**src/rtl/slice_scheduler.sv**
```systemverilog
// slice_scheduler: round-robin arbiter that splits index ranges into 16-lane chunks for one slice datapath
module slice_scheduler #(
  parameter int NUM_REQ = 4,
  parameter int IDX_W   = 6,
  parameter int ID_W    = 2,
  parameter int CHUNK   = 16
) (
  input  logic                     clk,
  input  logic                     rst,
  input  logic [NUM_REQ-1:0]       req_valid,
  output logic [NUM_REQ-1:0]       req_ready,
  input  logic [NUM_REQ*IDX_W-1:0] req_start,
  input  logic [NUM_REQ*IDX_W-1:0] req_end,
  output logic                     su_valid,
  input  logic                     su_ready,
  output logic [IDX_W-1:0]         su_start_idx,
  output logic [IDX_W-1:0]         su_end_idx,
  input  logic                     su_out_valid,
  output logic                     su_out_ready,
  output logic                     rsp_valid,
  input  logic                     rsp_ready,
  output logic [ID_W-1:0]          rsp_id,
  output logic [IDX_W-5:0]         rsp_chunk,
  output logic                     rsp_last,
  output logic                     rsp_err,
  output logic                     busy
);
  typedef enum logic [1:0] {IDLE, ISSUE, WAIT, ERR} state_t;
  state_t           state_q, state_d;
  logic [ID_W-1:0]  rr_ptr_q, rr_ptr_d, id_q, id_d, gnt, cand, nxt_id;
  logic [IDX_W-1:0] cur_q, cur_d, end_q, end_d, g_start, g_end;
  logic [IDX_W-5:0] chunk_q, chunk_d;
  logic [IDX_W:0]   cur_top, cur_nxt;
  logic             gnt_vld, last_c;
  always_comb begin
    gnt_vld = 1'b0;
    gnt = '0;
    cand = '0;
    for (int k = NUM_REQ - 1; k >= 0; k--) begin
      cand = ID_W'((int'(rr_ptr_q) + k) % NUM_REQ);
      if (req_valid[cand]) begin
        gnt_vld = 1'b1;
        gnt = cand;
      end
    end
  end
  assign g_start = req_start[int'(gnt)*IDX_W +: IDX_W];
  assign g_end   = req_end[int'(gnt)*IDX_W +: IDX_W];
  // Extra bit keeps cur+CHUNK from wrapping near the top of the vector
  assign cur_top = {1'b0, cur_q} + (IDX_W+1)'(CHUNK - 1);
  assign cur_nxt = {1'b0, cur_q} + (IDX_W+1)'(CHUNK);
  assign last_c  = cur_nxt > {1'b0, end_q};
  assign nxt_id  = (int'(id_q) == NUM_REQ - 1) ? '0 : id_q + 1'b1;
  always_comb begin
    state_d  = state_q;
    rr_ptr_d = rr_ptr_q;
    id_d     = id_q;
    cur_d    = cur_q;
    end_d    = end_q;
    chunk_d  = chunk_q;
    case (state_q)
      IDLE: if (gnt_vld) begin
        id_d    = gnt;
        cur_d   = g_start;
        end_d   = g_end;
        chunk_d = '0;
        state_d = (g_start <= g_end) ? ISSUE : ERR;
      end
      ISSUE: state_d = su_ready ? WAIT : ISSUE;
      WAIT: if (su_out_valid && rsp_ready) begin
        state_d  = last_c ? IDLE : ISSUE;
        rr_ptr_d = last_c ? nxt_id : rr_ptr_q;
        cur_d    = last_c ? cur_q : cur_nxt[IDX_W-1:0];
        chunk_d  = last_c ? chunk_q : chunk_q + 1'b1;
      end
      default: if (rsp_ready) begin
        state_d  = IDLE;
        rr_ptr_d = nxt_id;
      end
    endcase
  end
  always_ff @(posedge clk) begin
    if (rst) begin
      state_q  <= IDLE;
      rr_ptr_q <= '0;
      id_q     <= '0;
      cur_q    <= '0;
      end_q    <= '0;
      chunk_q  <= '0;
    end else begin
      state_q  <= state_d;
      rr_ptr_q <= rr_ptr_d;
      id_q     <= id_d;
      cur_q    <= cur_d;
      end_q    <= end_d;
      chunk_q  <= chunk_d;
    end
  end
  assign req_ready    = (state_q == IDLE && gnt_vld) ? NUM_REQ'(1) << gnt : '0;
  assign su_valid     = state_q == ISSUE;
  assign su_start_idx = su_valid ? cur_q : '0;
  assign su_end_idx   = !su_valid ? '0 : (cur_top > {1'b0, end_q}) ? end_q : cur_top[IDX_W-1:0];
  assign su_out_ready = state_q == WAIT && rsp_ready;
  assign rsp_valid    = (state_q == WAIT && su_out_valid) || state_q == ERR;
  assign rsp_id       = (state_q == WAIT || state_q == ERR) ? id_q : '0;
  assign rsp_chunk    = (state_q == WAIT) ? chunk_q : '0;
  assign rsp_last     = state_q == ERR || (state_q == WAIT && last_c);
  assign rsp_err      = state_q == ERR;
  assign busy         = state_q != IDLE;
endmodule

```
**config.mk**
```make
export PLATFORM = ihp-sg13g2
export DESIGN_NAME = slice_scheduler
export DESIGN_NICKNAME = d
export VERILOG_FILES = /design/src/rtl/slice_scheduler.sv
export SDC_FILE = /design/constraint.sdc
export NUM_CORES = 1
export LEC_CHECK = 0
export BUFFER_PORTS_ARGS = -buffer_cell sg13g2_buf_2
export CAP_MARGIN = 20
export CORE_MARGIN = 22
export CORE_UTILIZATION = 45
export DETAILED_ROUTE_END_ITERATION = 12
export GPL_ROUTABILITY_DRIVEN = 0
export PLACE_DENSITY = 0.73
export SLEW_MARGIN = 10
export SYNTH_ARGS = -nofsm -noshare
export SYNTH_HDL_FRONTEND = slang
export SYNTH_SLANG_ARGS = --single-unit
```
**constraint.sdc**
```tcl
create_clock -name clk -period 1.9 [get_ports clk]
set_clock_uncertainty 0.2 [all_clocks]
set_input_delay 0.38 -clock clk [delete_from_list [all_inputs] [get_ports clk]]
set_output_delay 0.38 -clock clk [all_outputs]
set_load 0.01 [all_outputs]
```
After elaboration in Yosys (flattened, before gate mapping)
Index checks and enable logic that the tools add are counted.
{"block": "totals", "regBits": 20, "latch_bits": 0, "ramBits": 0, "rom_bits": 0, "in_bits": 57, "out_inout_bits": 26, "wordCells": 93, "n_memories": 0}
{"block": "op_classes", "n_addsub": 7, "mul": 1, "div_mod_pow": 0, "n_lt_le_gt_ge": 7, "n_eq_ne": 8, "shift": 3, "n_mux": 42, "bitwise_logic": 1, "n_reduce_logical": 18}
{"op": "$mux 2", "n": 18}
{"op": "$mux 6", "n": 6}
{"op": "$shiftx 24x32->6", "n": 1}
{"op": "$shiftx 24x6->6", "n": 1}
{"op": "$gt 7x6->1", "n": 2}
{"op": "$lt 2x3->1 const B", "n": 4}
{"op": "$pmux 6 s2", "n": 1}
{"op": "$mux 1", "n": 9}
{"op": "$bmux 1 s2", "n": 4}
{"op": "$ne 2x2->1 const B", "n": 4}
{"op": "$pmux 2 s2", "n": 2}
{"op": "$reduce_and 4->1", "n": 2}
{"op": "$add 6x4->7 const B", "n": 1}
{"op": "$add 6x5->7 const B", "n": 1}
{"op": "$add 2x1->2 const B", "n": 3}
{"op": "$le 6x6->1", "n": 1}
{"op": "$pmux 2 s3", "n": 1}
{"op": "$reduce_bool 2->1", "n": 3}
{"op": "$logic_and 1x1->1", "n": 5}
{"op": "$add 2x2->2 const B", "n": 2}
{"op": "$eq 2x1->1 const B", "n": 2}
{"op": "$eq 2x2->1 const B", "n": 2}
{"op": "$mul 2x2->4 const B", "n": 1}
{"op": "$mux 4", "n": 1}
{"op": "8 further kinds", "n": 10}

Depth between registers and ports, before layout
Gate-level depths: netlist of run 1.
{"block": "depth", "ltp_word": 13, "mapped_depth": 10, "ltp_nobuf": 8}

Worst setup path before layout of run 1
Ideal clock, no wire load.
{"block": "synth_timing", "kind": "register to output", "from": "register cur_q[0]", "to": "output port su_end_idx[0]", "arrival_time_ns": 1.197, "setup_slack_ns": 0.123, "path_stages_with_launch": 9, "path_buffers": 0, "cell_sequence": "dfrbpq_1 > nor3_2 > nor2b_2 > xnor2_1 > o21ai_1 > a21oi_1 > o21ai_1 > mux2_1 > nor2b_1"}
{"block": "synth_via", "elab_chain_cells": 4}
{"element": "start: declaration", "line_no": "31", "text": "logic [IDX_W-1:0] cur_q, cur_d, end_q, end_d, g_start, g_end;"}
{"element": "start signal: assignment", "line_no": "94", "text": "cur_q <= cur_d;"}
{"element": "$add 6x4->7 *", "line_no": "50", "text": "assign cur_top = {1'b0, cur_q} + (IDX_W+1)'(CHUNK - 1);"}
{"element": "$gt 7x6->1", "line_no": "102", "text": "assign su_end_idx = !su_valid ? '0 : (cur_top > {1'b0, end_q}) ? end_q : cur_top[IDX_W-1:0];"}
{"element": "$mux 6 * (2 in series)", "line_no": "102"}
{"element": "end: declaration", "line_no": "17", "text": "output logic [IDX_W-1:0] su_end_idx,"}
Every way passes the cells marked *; elsewhere a longest branch is shown, timed or not.

Worst setup path after layout of run 1
{"block": "layout_timing", "from": "register cur_q[1]", "to": "output port su_end_idx[0]"}
{"block": "layout_via", "elab_chain_cells": 4}
{"element": "$add 6x4->7", "line_no": "50"}
{"element": "$gt 7x6->1", "line_no": "102"}
{"element": "$mux 6 (2 in series)", "line_no": "102"}
Every way passes these cells.

==> summary.txt, run 1 <==
worst-path fanout max -> 3
status -> finished, violations left
FF-to-FF path depth -> 13
Syn. warnings -> 1
die height -> 132 um
final setup fails -> 7
Least-Margin Pin Slew -> 0.301 ns
fmax -> 480 MHz
register area share after synthesis -> 27.9%
IO buf count -> 82
max-fanout violation count -> 0
Final WS setup -> -0.183 ns
drt drc -> 0
Compound-Gate Fraction of Synth Area -> 13.6%
synth-to-layout area growth -> 35.3%
Setup Crit Path Kind -> reg2out
remaining global-route overflow -> 0
Worst R2R Setup Slack -> 0.02 ns
Placement Rows -> 23
share of cells above drive strength 1 -> 30.6%
register bit total from synthesis -> 20
Avg Cell Area, Syn -> 14.2 um2
WL/cell -> 22.7 um
First-pass DRT Iterations -> 6
post-route ant nets -> 0
Nets -> 441
Final Hold Fails -> 0
Final Hold Slack -> 0.134 ns
CORE AREA -> 7640 um2
Simple-Gate Fraction of Synth Area -> 30.2%
r2r endpoint -> rr_ptr_q[1]
DIE AREA -> 17,500 um2
H-tree levels -> 2
root buffer cell -> buf_4
worst hold path class -> reg2reg
fin util -> 62.2%
DR vias -> 2,062
HP Start -> end_q[0]
period utilization -> 110%
Num CTS Buffers -> 5
Clk pin slew, worst setup/hold paths -> 0.04 ns
arrival time worst endpoint -> 1.50 ns
clk buf depth -> 2
largest family of logic cells by synthesized area -> simple AND/OR/NAND/NOR gates
worst r2r src -> cur_q[0]
power per cell area -> 432 nW/um2
multiplexer share of the synthesized area -> 16.6%
Max Transition Viols Final -> 0
Leak Pwr -> 206 nW
Clk Latency, worst-skew pair -> 0.19 ns
vias per inst -> 5.40
Total Wirelength -> 8.68 mm
first-pass GRT wire length -> 13.3 mm
Die W -> 132 um
number of I/O pins -> 83
Hold Path Depth -> 2
Starting Density -> 46.0%
failing checks -> negative setup slack
Worst slew margin -> 88.0%
VDD IR max -> 2.34 mV
synthesized cell area -> 3510 um2
dpl ws -> -0.0544 ns
Worst Setup End Kind -> output port
CTS sink count -> 20
Global Route Usage Sum -> 6.73%
fraction of synthesized cell area in xor and xnor cells -> 3.72%
diode count -> 0
endpoint of the worst hold path -> end_q[0]
initial antenna violation count -> 0
Synth Instances -> 248
fin crit period -> 2.08 ns
vias in the first global route -> 2,140
Iteration-0 DRC Markers -> 100
synth unique cells -> 36
TritonCTS clock tree -> done
post-DP HPWL -> 7.26 mm
RSZ-0062 raised after global routing -> true
Max-cap violations -> 0
Worst Path Required -> 1.32 ns
startpoint types -> flop
# Taps -> 0
largest net degree at the start of global routing -> 9
fillcell total -> 424
[worst max path at each step]
stage | from | end | slack, ns | depth (start not counted)
CTS | cur_q[0] | su_end_idx[0] | -0.18 | 10
detailed placement | cur_q[2] | su_end_idx[0] | -0.05 | 9
finish | cur_q[1] | su_end_idx[0] | -0.18 | 10
floorplan | cur_q[0] | su_end_idx[0] | 0.12 | 8
global route | cur_q[1] | su_end_idx[0] | -0.31 | 10
global placement | cur_q[1] | su_end_idx[2] | 0.06 | 10
[layout by cell type, fill, tap and decap left out, types with 4 or more instances in the layout]
master | Yosys | routed
nand2b_1 | 14 | 14
tiehi | 1 | 20
nand2_1 | 29 | 29
nand3_1 | 4 | 4
buf_2 | 1 | 87
nor2b_1 | 9 | 9
buf_1 | 7 | 28
buf_8 | 2 | 6
mux4_1 | 12 | 12
a21oi_1 | 27 | 26
o21ai_1 | 16 | 16
nor2_1 | 21 | 19
xnor2_1 | 6 | 6
inv_1 | 18 | 18
and2_1 | 17 | 17
dfrbpq_1 | 20 | 17
nor3_1 | 5 | 5
mux2_1 | 7 | 7
buf_4 | 1 | 5
[final cells by class]
class	instances	area [um2]	share of cell area [%]
multi-input combinational	196	2270	47.7
timing repair buffer	122	1180	24.8
sequential	20	985	20.7
tie	20	145	3.05
inverter	19	105	2.21
clock buffer	5	72.6	1.53
[report_power, final]
| group | switching (mW) | internal [mW] |
|---|---|---|
| Sequential | 0.0732 | 0.700 |
| Combinational | 0.524 | 0.568 |
| Clock | 0.0931 | 0.0967 |
| Total | 0.691 | 1.37 |
[critical path, cell delays in order, from the launching register on]
cell      delay, ns
dfrbpq_2       0.20
nor3_2         0.13
nor2b_2        0.17
xnor2_1        0.09
o21ai_1        0.11
a21oi_1        0.09
o21ai_1        0.09
buf_2          0.12
mux2_1         0.17
nor2b_1        0.06
buf_2          0.09
[kinds of logic after synthesis]
logic type / Yosys count
and+or+nand+nor: 118
AOI/OAI and AO/OA: 50
buffers and inverters: 31
DFF: 20
muxes: 19
xor gates and xnor gates: 9
other: 1
[state kept, by name (all words and copies together) (netlist names)]
signal / cells
state_q: 2
id_q: 2
rr_ptr_q: 2
chunk_q: 2
end_q: 6
cur_q: 6
[routing by layer]
| layer | track usage [%] | routed length (um) | vias up |
|---|---|---|---|
| Metal2 | 16.8 | 4480 | 895 |
| Metal1 | - | - | 1127 |
| Metal3 | 10.8 | 4050 | 40 |
| Metal4 | 0 | 153 | 0 |
| Metal5 | 0 | 0 | - |
[metrics by stage]
step / TNS, ns / total power [mW] / cell area (um2) / cells
after floorplan: 0 / 1.45 / 3650 / 267
after global placement: 0 / 1.72 / 4490 / 363
after detailed placement: -0.139 / 1.75 / 4490 / 363
after CTS: -0.915 / 2.01 / 4680 / 377
after global routing: -2.16 / 2.19 / 4750 / 382
final: -0.967 / 2.06 / 4750 / 382
[cell usage after synthesis, drive strengths merged]
cell type / number / share of area, %
nand2: 29 / 6.0
a21oi: 28 / 7.4
nor2: 22 / 4.6
dfrbpq: 20 / 28
inv: 19 / 3.0
and2: 17 / 4.4
nand2b: 16 / 4.4
o21ai: 16 / 4.1
buf: 12 / 4.8
mux4: 12 / 13
nor2b: 12 / 3.4
nor3: 8 / 2.7
mux2: 7 / 3.6
xnor2: 6 / 2.5
nand3: 4 / 1.0
nor4: 4 / 1.5
a22oi: 3 / 0.93
and3: 3 / 1.1
xor2: 3 / 1.2
a221oi: 2 / 0.83
a21o: 1 / 0.36
nand3b: 1 / 0.36
nand4: 1 / 0.31
or2: 1 / 0.26
tiehi: 1 / 0.21
[timing repair]
item / in CTS / in global routing
resized for setup: 9 / 4
hold endpoints to repair: 0 / 0
pin swaps: 11 / 9
hold buffers: 0 / 0
setup endpoints to repair: 6 / 11
setup buffers: 9 / 5
No activity file was read; power rests on OpenSTA's default activity.
==> run 2: changes to the inputs <==
--- a/config.mk
+++ b/config.mk
@@ -9,9 +9,11 @@
 export CAP_MARGIN = 20
 export CORE_MARGIN = 22
 export CORE_UTILIZATION = 45
+export CTS_BUF_LIST = sg13g2_buf_4 sg13g2_buf_8 sg13g2_buf_16
 export DETAILED_ROUTE_END_ITERATION = 12
 export GPL_ROUTABILITY_DRIVEN = 0
 export PLACE_DENSITY = 0.73
+export SETUP_SLACK_MARGIN = 0.05
 export SLEW_MARGIN = 10
 export SYNTH_ARGS = -nofsm -noshare
 export SYNTH_HDL_FRONTEND = slang
==> run 2 against run 1 <==
Net effect: the run still ends with negative setup slack unresolved; utilization grew 0.14 points; register-to-register slack better by 0.02 ns; sequential share of layout area is essentially flat; largest cell class unchanged; die area stayed put.
==> summary.txt, run 2 (synthesized netlist as in run 1, its figures left out) <==
most common cell after layout, fill and taps aside -> buf_2
Iteration-0 DRC Markers -> 100
Worst Setup End Kind -> output port
worst hold path class -> reg2reg
Least-Margin Pin Slew -> 0.302 ns
largest net degree at the start of global routing -> 9
sum of negative setup slack -> -0.959 ns
Global Route Usage Sum -> 6.76%
root buffer cell -> buf_4
wl on Metal2 -> 4.53 mm
Die W -> 132 um
final instance area -> 4760 um2
sequence of cells on the critical path -> nor3_2 > nor2b_2 > xnor2_1 > o21ai_1 > a21oi_1 > o21ai_1 > buf_2 > mux2_1 > nor2b_1 > buf_2
RSZ-0062 raised after global routing -> true
Starting Density -> 46.0%
Total Wirelength -> 8.75 mm
WL/cell -> 22.9 um
number of I/O pins -> 83
vias per inst -> 5.42
share of cells above drive strength 1 -> 31.2%
Leak Pwr -> 205 nW
DR vias -> 2,072
CP bufs+invs -> 2
max-fanout violation count -> 0
Area after DPL -> 4490 um2
Worst Path Required -> 1.32 ns
clk buf depth -> 2
CORE AREA -> 7640 um2
Max Transition Viols Final -> 0
Max-cap violations -> 0
worst-path fanout max -> 3
Detail Route Metal4 WL -> 162 um
Clk Latency, worst-skew pair -> 0.19 ns
Largest regs -> cur_q x6, end_q x6
synth-to-layout area growth -> 35.6%
Placement Rows -> 23
VDD IR max -> 2.34 mV
Final Hold Fails -> 0
H-tree levels -> 2
period utilization -> 110%
delay-heaviest family, CP -> simple AND/OR/NAND/NOR gates
Setup Crit Path Kind -> reg2out
failing checks -> negative setup slack
Metal3 Routed Length -> 4.06 mm
final setup fails -> 7
status -> finished, violations left
First-pass DRT Iterations -> 6
# Taps -> 0
diode count -> 0
Final WS setup -> -0.188 ns
post-DP HPWL -> 7.26 mm
drt drc -> 0
IO buf count -> 82
Slowest cell on crit path -> dfrbpq_2
Nets -> 441
startpoint types -> flop
CP peak stage delay -> 0.20 ns
fin crit period -> 2.09 ns
die height -> 132 um
leading cell types in the layout, fill and taps excluded -> buf_2 (87), nand2_1 (29), buf_1 (27)
Worst R2R Setup Slack -> 0.04 ns
arrival time worst endpoint -> 1.51 ns
DIE AREA -> 17,500 um2
initial antenna violation count -> 0
vias in the first global route -> 2,148
Clk pin slew, worst setup/hold paths -> 0.04 ns
first-pass GRT wire length -> 13.3 mm
post-route ant nets -> 0
Num CTS Buffers -> 5
power per cell area -> 432 nW/um2
CTS sink count -> 20
TritonCTS clock tree -> done
Worst slew margin -> 88.0%
fmax -> 479 MHz
remaining global-route overflow -> 0
[run 2: metal layers]
layer,part of all wire (%),GRT usage (%)
Metal2,52,16.8
Metal3,46,11.0
Metal4,1.9,0
Metal5,0,0
[run 2: what timing repair did]
action,CTS,global route
hold endpoints to repair,0,0
hold buffers,0,0
gates cloned,0,0
endpoints found under the setup margin,7,15
resized for setup,9,7
setup buffers,10,4
pin swaps,12,9
[run 2: final timing paths]
path / from / depth (start not counted) / endpoint
min: end_q[0] / 2 / end_q[0]
max reg2reg: cur_q[0] / 13 / rr_ptr_q[1]
max: cur_q[1] / 10 / su_end_idx[0]
min reg2reg: end_q[0] / 2 / end_q[0]
[run 2: worst min-delay path, delay by kind of cell, from the launching register on]
family | cells | cell delay (ns)
DFF | 1 | 0.20
and+or+nand+nor | 1 | 0.04
AOI/OAI and AO/OA | 1 | 0.06
[run 2: final cells by class]
class	count	area, um2
Fill cell	426	2870
Clock buffer	5	72.6
Multi-Input combinational cell	196	2270
Tie cell	20	145
Inverter	19	105
Sequential cell	20	985
Timing Repair Buffer	122	1190
[run 2: report_power, final]
group          total [mW]  switching [mW]  internal, mW
Sequential          0.774          0.0734         0.700
Combinational        1.10           0.526         0.570
Clock               0.189          0.0922        0.0967
Total                2.06           0.691          1.37
[run 2: metrics by stage]
step           setup WS (ns)  util [%]  hold slack, ns  std cells  power (mW)
3_5_place_dp         -0.0544      58.9           0.114        363        1.75
4_1_cts               -0.183      61.4           0.126        378        2.01
6_report              -0.188      62.4           0.134        382        2.06
2_1_floorplan          0.123         -          0.0925        267        1.45
3_3_place_gp          0.0570      58.9           0.106        363        1.72
5_1_grt               -0.315      62.4           0.141        382        2.20
==> run 3: changes to the inputs <==
==> constraint.sdc (replaced) <==
create_clock -name clk -period 2.43 [get_ports clk]
set_clock_uncertainty 0.2 [all_clocks]
set_input_delay 0.486 -clock clk [delete_from_list [all_inputs] [get_ports clk]]
set_output_delay 0.486 -clock clk [all_outputs]
set_load 0.01 [all_outputs]
==> run 3 against run 2 <==
Net effect: the run now ends clean; non-clock buffer count fell by 22; clock-buffer cell count did not move; critical path depth did not move; largest power group unchanged; design area fell by 6.6%; first-iteration DRC count fell by 23%.
==> summary.txt, run 3 (synthesized netlist as in run 1, its figures left out) <==
status -> finished, final reports clean
logic gate share of total power -> 48.7%
post-DP HPWL -> 6.99 mm
Worst Path Required -> 1.74 ns
Hold-fix buffers, CTS -> 0
Clk Latency, worst-skew pair -> 0.18 ns
Die W -> 132 um
H-tree levels -> 2
initial antenna violation count -> 0
die height -> 132 um
clk buf depth -> 2
post-route ant nets -> 0
fin crit period -> 2.23 ns
Clk network pwr share -> 9.9%
leading cell types in the layout, fill and taps excluded -> buf_2 (83), nand2_1 (29), a21oi_1 (27)
share of cells above drive strength 1 -> 28.1%
CORE AREA -> 7640 um2
Least-Margin Pin Slew -> 0.328 ns
arrival time worst endpoint -> 1.55 ns
Setup Crit Path Kind -> reg2out
max-fanout violation count -> 0
Max-cap violations -> 0
Largest regs -> cur_q x6, end_q x6
first-pass GRT wire length -> 12.7 mm
# Taps -> 0
vias in the first global route -> 2,062
Final Hold Fails -> 0
Starting Density -> 46.0%
DIE AREA -> 17,500 um2
Leak Pwr -> 218 nW
RSZ-0062 raised after global routing -> false
Final Non-Filler Cells -> 360
Nets -> 419
Worst slew margin -> 86.9%
Seq pwr share -> 41.5%
WL/cell -> 22.3 um
worst hold path class -> reg2reg
diode count -> 0
TritonCTS clock tree -> done
root buffer cell -> buf_4
most common cell after layout, fill and taps aside -> buf_2
Max Transition Viols Final -> 0
fmax -> 448 MHz
period utilization -> 91.8%
dpl ws -> 0.282 ns
CTS resizes -> 0
fraction of power spent switching nets -> 33.4%
Worst Setup End Kind -> output port
DR vias -> 1,942
power per cell area -> 330 nW/um2
CTS sink count -> 20
Total Wirelength -> 8.04 mm
final setup fails -> 0
Clk pin slew, worst setup/hold paths -> 0.04 ns
remaining global-route overflow -> 0
startpoint types -> flop
Final WS setup -> 0.198 ns
fin util -> 58.3%
Iteration-0 DRC Markers -> 77
Global Route Usage Sum -> 6.30%
Placement Rows -> 23
synth-to-layout area growth -> 26.7%
number of I/O pins -> 83
IO buf count -> 82
VDD IR max -> 1.68 mV
placed insts -> 354
worst-path fanout max -> 8
sum of negative setup slack -> 0 ns
fillcell total -> 453
First-pass DRT Iterations -> 4
Num CTS Buffers -> 5
NetSw -> 489 uW
vias per inst -> 5.39
Cell Int Power -> 977 uW
largest net degree at the start of global routing -> 9
drt drc -> 0
run 3: cell count changes in the layout (fill, tap and decap cells not counted), sizes merged:
cell	previous run	this run
buf	127	105
run 3: timing repair:
item / in CTS / in global routing
endpoints found under the hold margin: 0 / 0
setup endpoints to repair: 0 / 3
setup buffers: 0 / 1
run 3: worst max-delay path, stage by stage, from the launching register on:
cell	delay [ns]
dfrbpq_1	0.25
nor3_2	0.14
nor2b_2	0.18
xnor2_1	0.08
o21ai_1	0.09
a21oi_1	0.08
o21ai_1	0.10
buf_2	0.11
mux2_1	0.16
nor2b_1	0.07
buf_2	0.09
run 3: metrics by stage:
step	total power [mW]	hold WS, ns	instance area, um2
floorplan	1.14	0.0925	3650
global placement	1.32	0.110	4370
detailed placement	1.32	0.111	4370
CTS	1.47	0.123	4440
global route	1.57	0.133	4450
finish	1.47	0.123	4450
run 3: cell type report:
class	count	area (um2)	share of cell area, %
clock buffers	5	72.6	1.63
flip-flops and latches	20	980	22.0
repair buffers	100	893	20.1
multi-input cells	196	2250	50.7
inverters	19	105	2.37
tie cells	20	145	3.26
run 3: path summary, 6_finish.rpt:
check | startpoint | to | slack, ns | cells past startpoint
worst max register to register | rr_ptr_q[0] | state_q[1] | 0.63 | 9
worst min-delay path | chunk_q[1] | chunk_q[1] | 0.12 | 2
worst min register to register | chunk_q[1] | chunk_q[1] | 0.12 | 2
worst max-delay path | cur_q[0] | su_end_idx[0] | 0.20 | 10
run 3: routing by layer:
metal,global-route usage (%),wire length (um),vias to the layer above
Metal2,15.2,4030,845
Metal4,0,60,0
Metal3,10.5,3950,16
Metal1,-,-,1081
Metal5,0,0,-
run 3: power by group through the flow:
stage / registers, mW / clock network (mW) / logic (mW)
floorplan: 0.596 / 0 / 0.541
global placement: 0.614 / 0 / 0.703
detailed placement: 0.615 / 0 / 0.709
CTS: 0.610 / 0.148 / 0.712
global route: 0.619 / 0.158 / 0.794
finish: 0.608 / 0.145 / 0.714
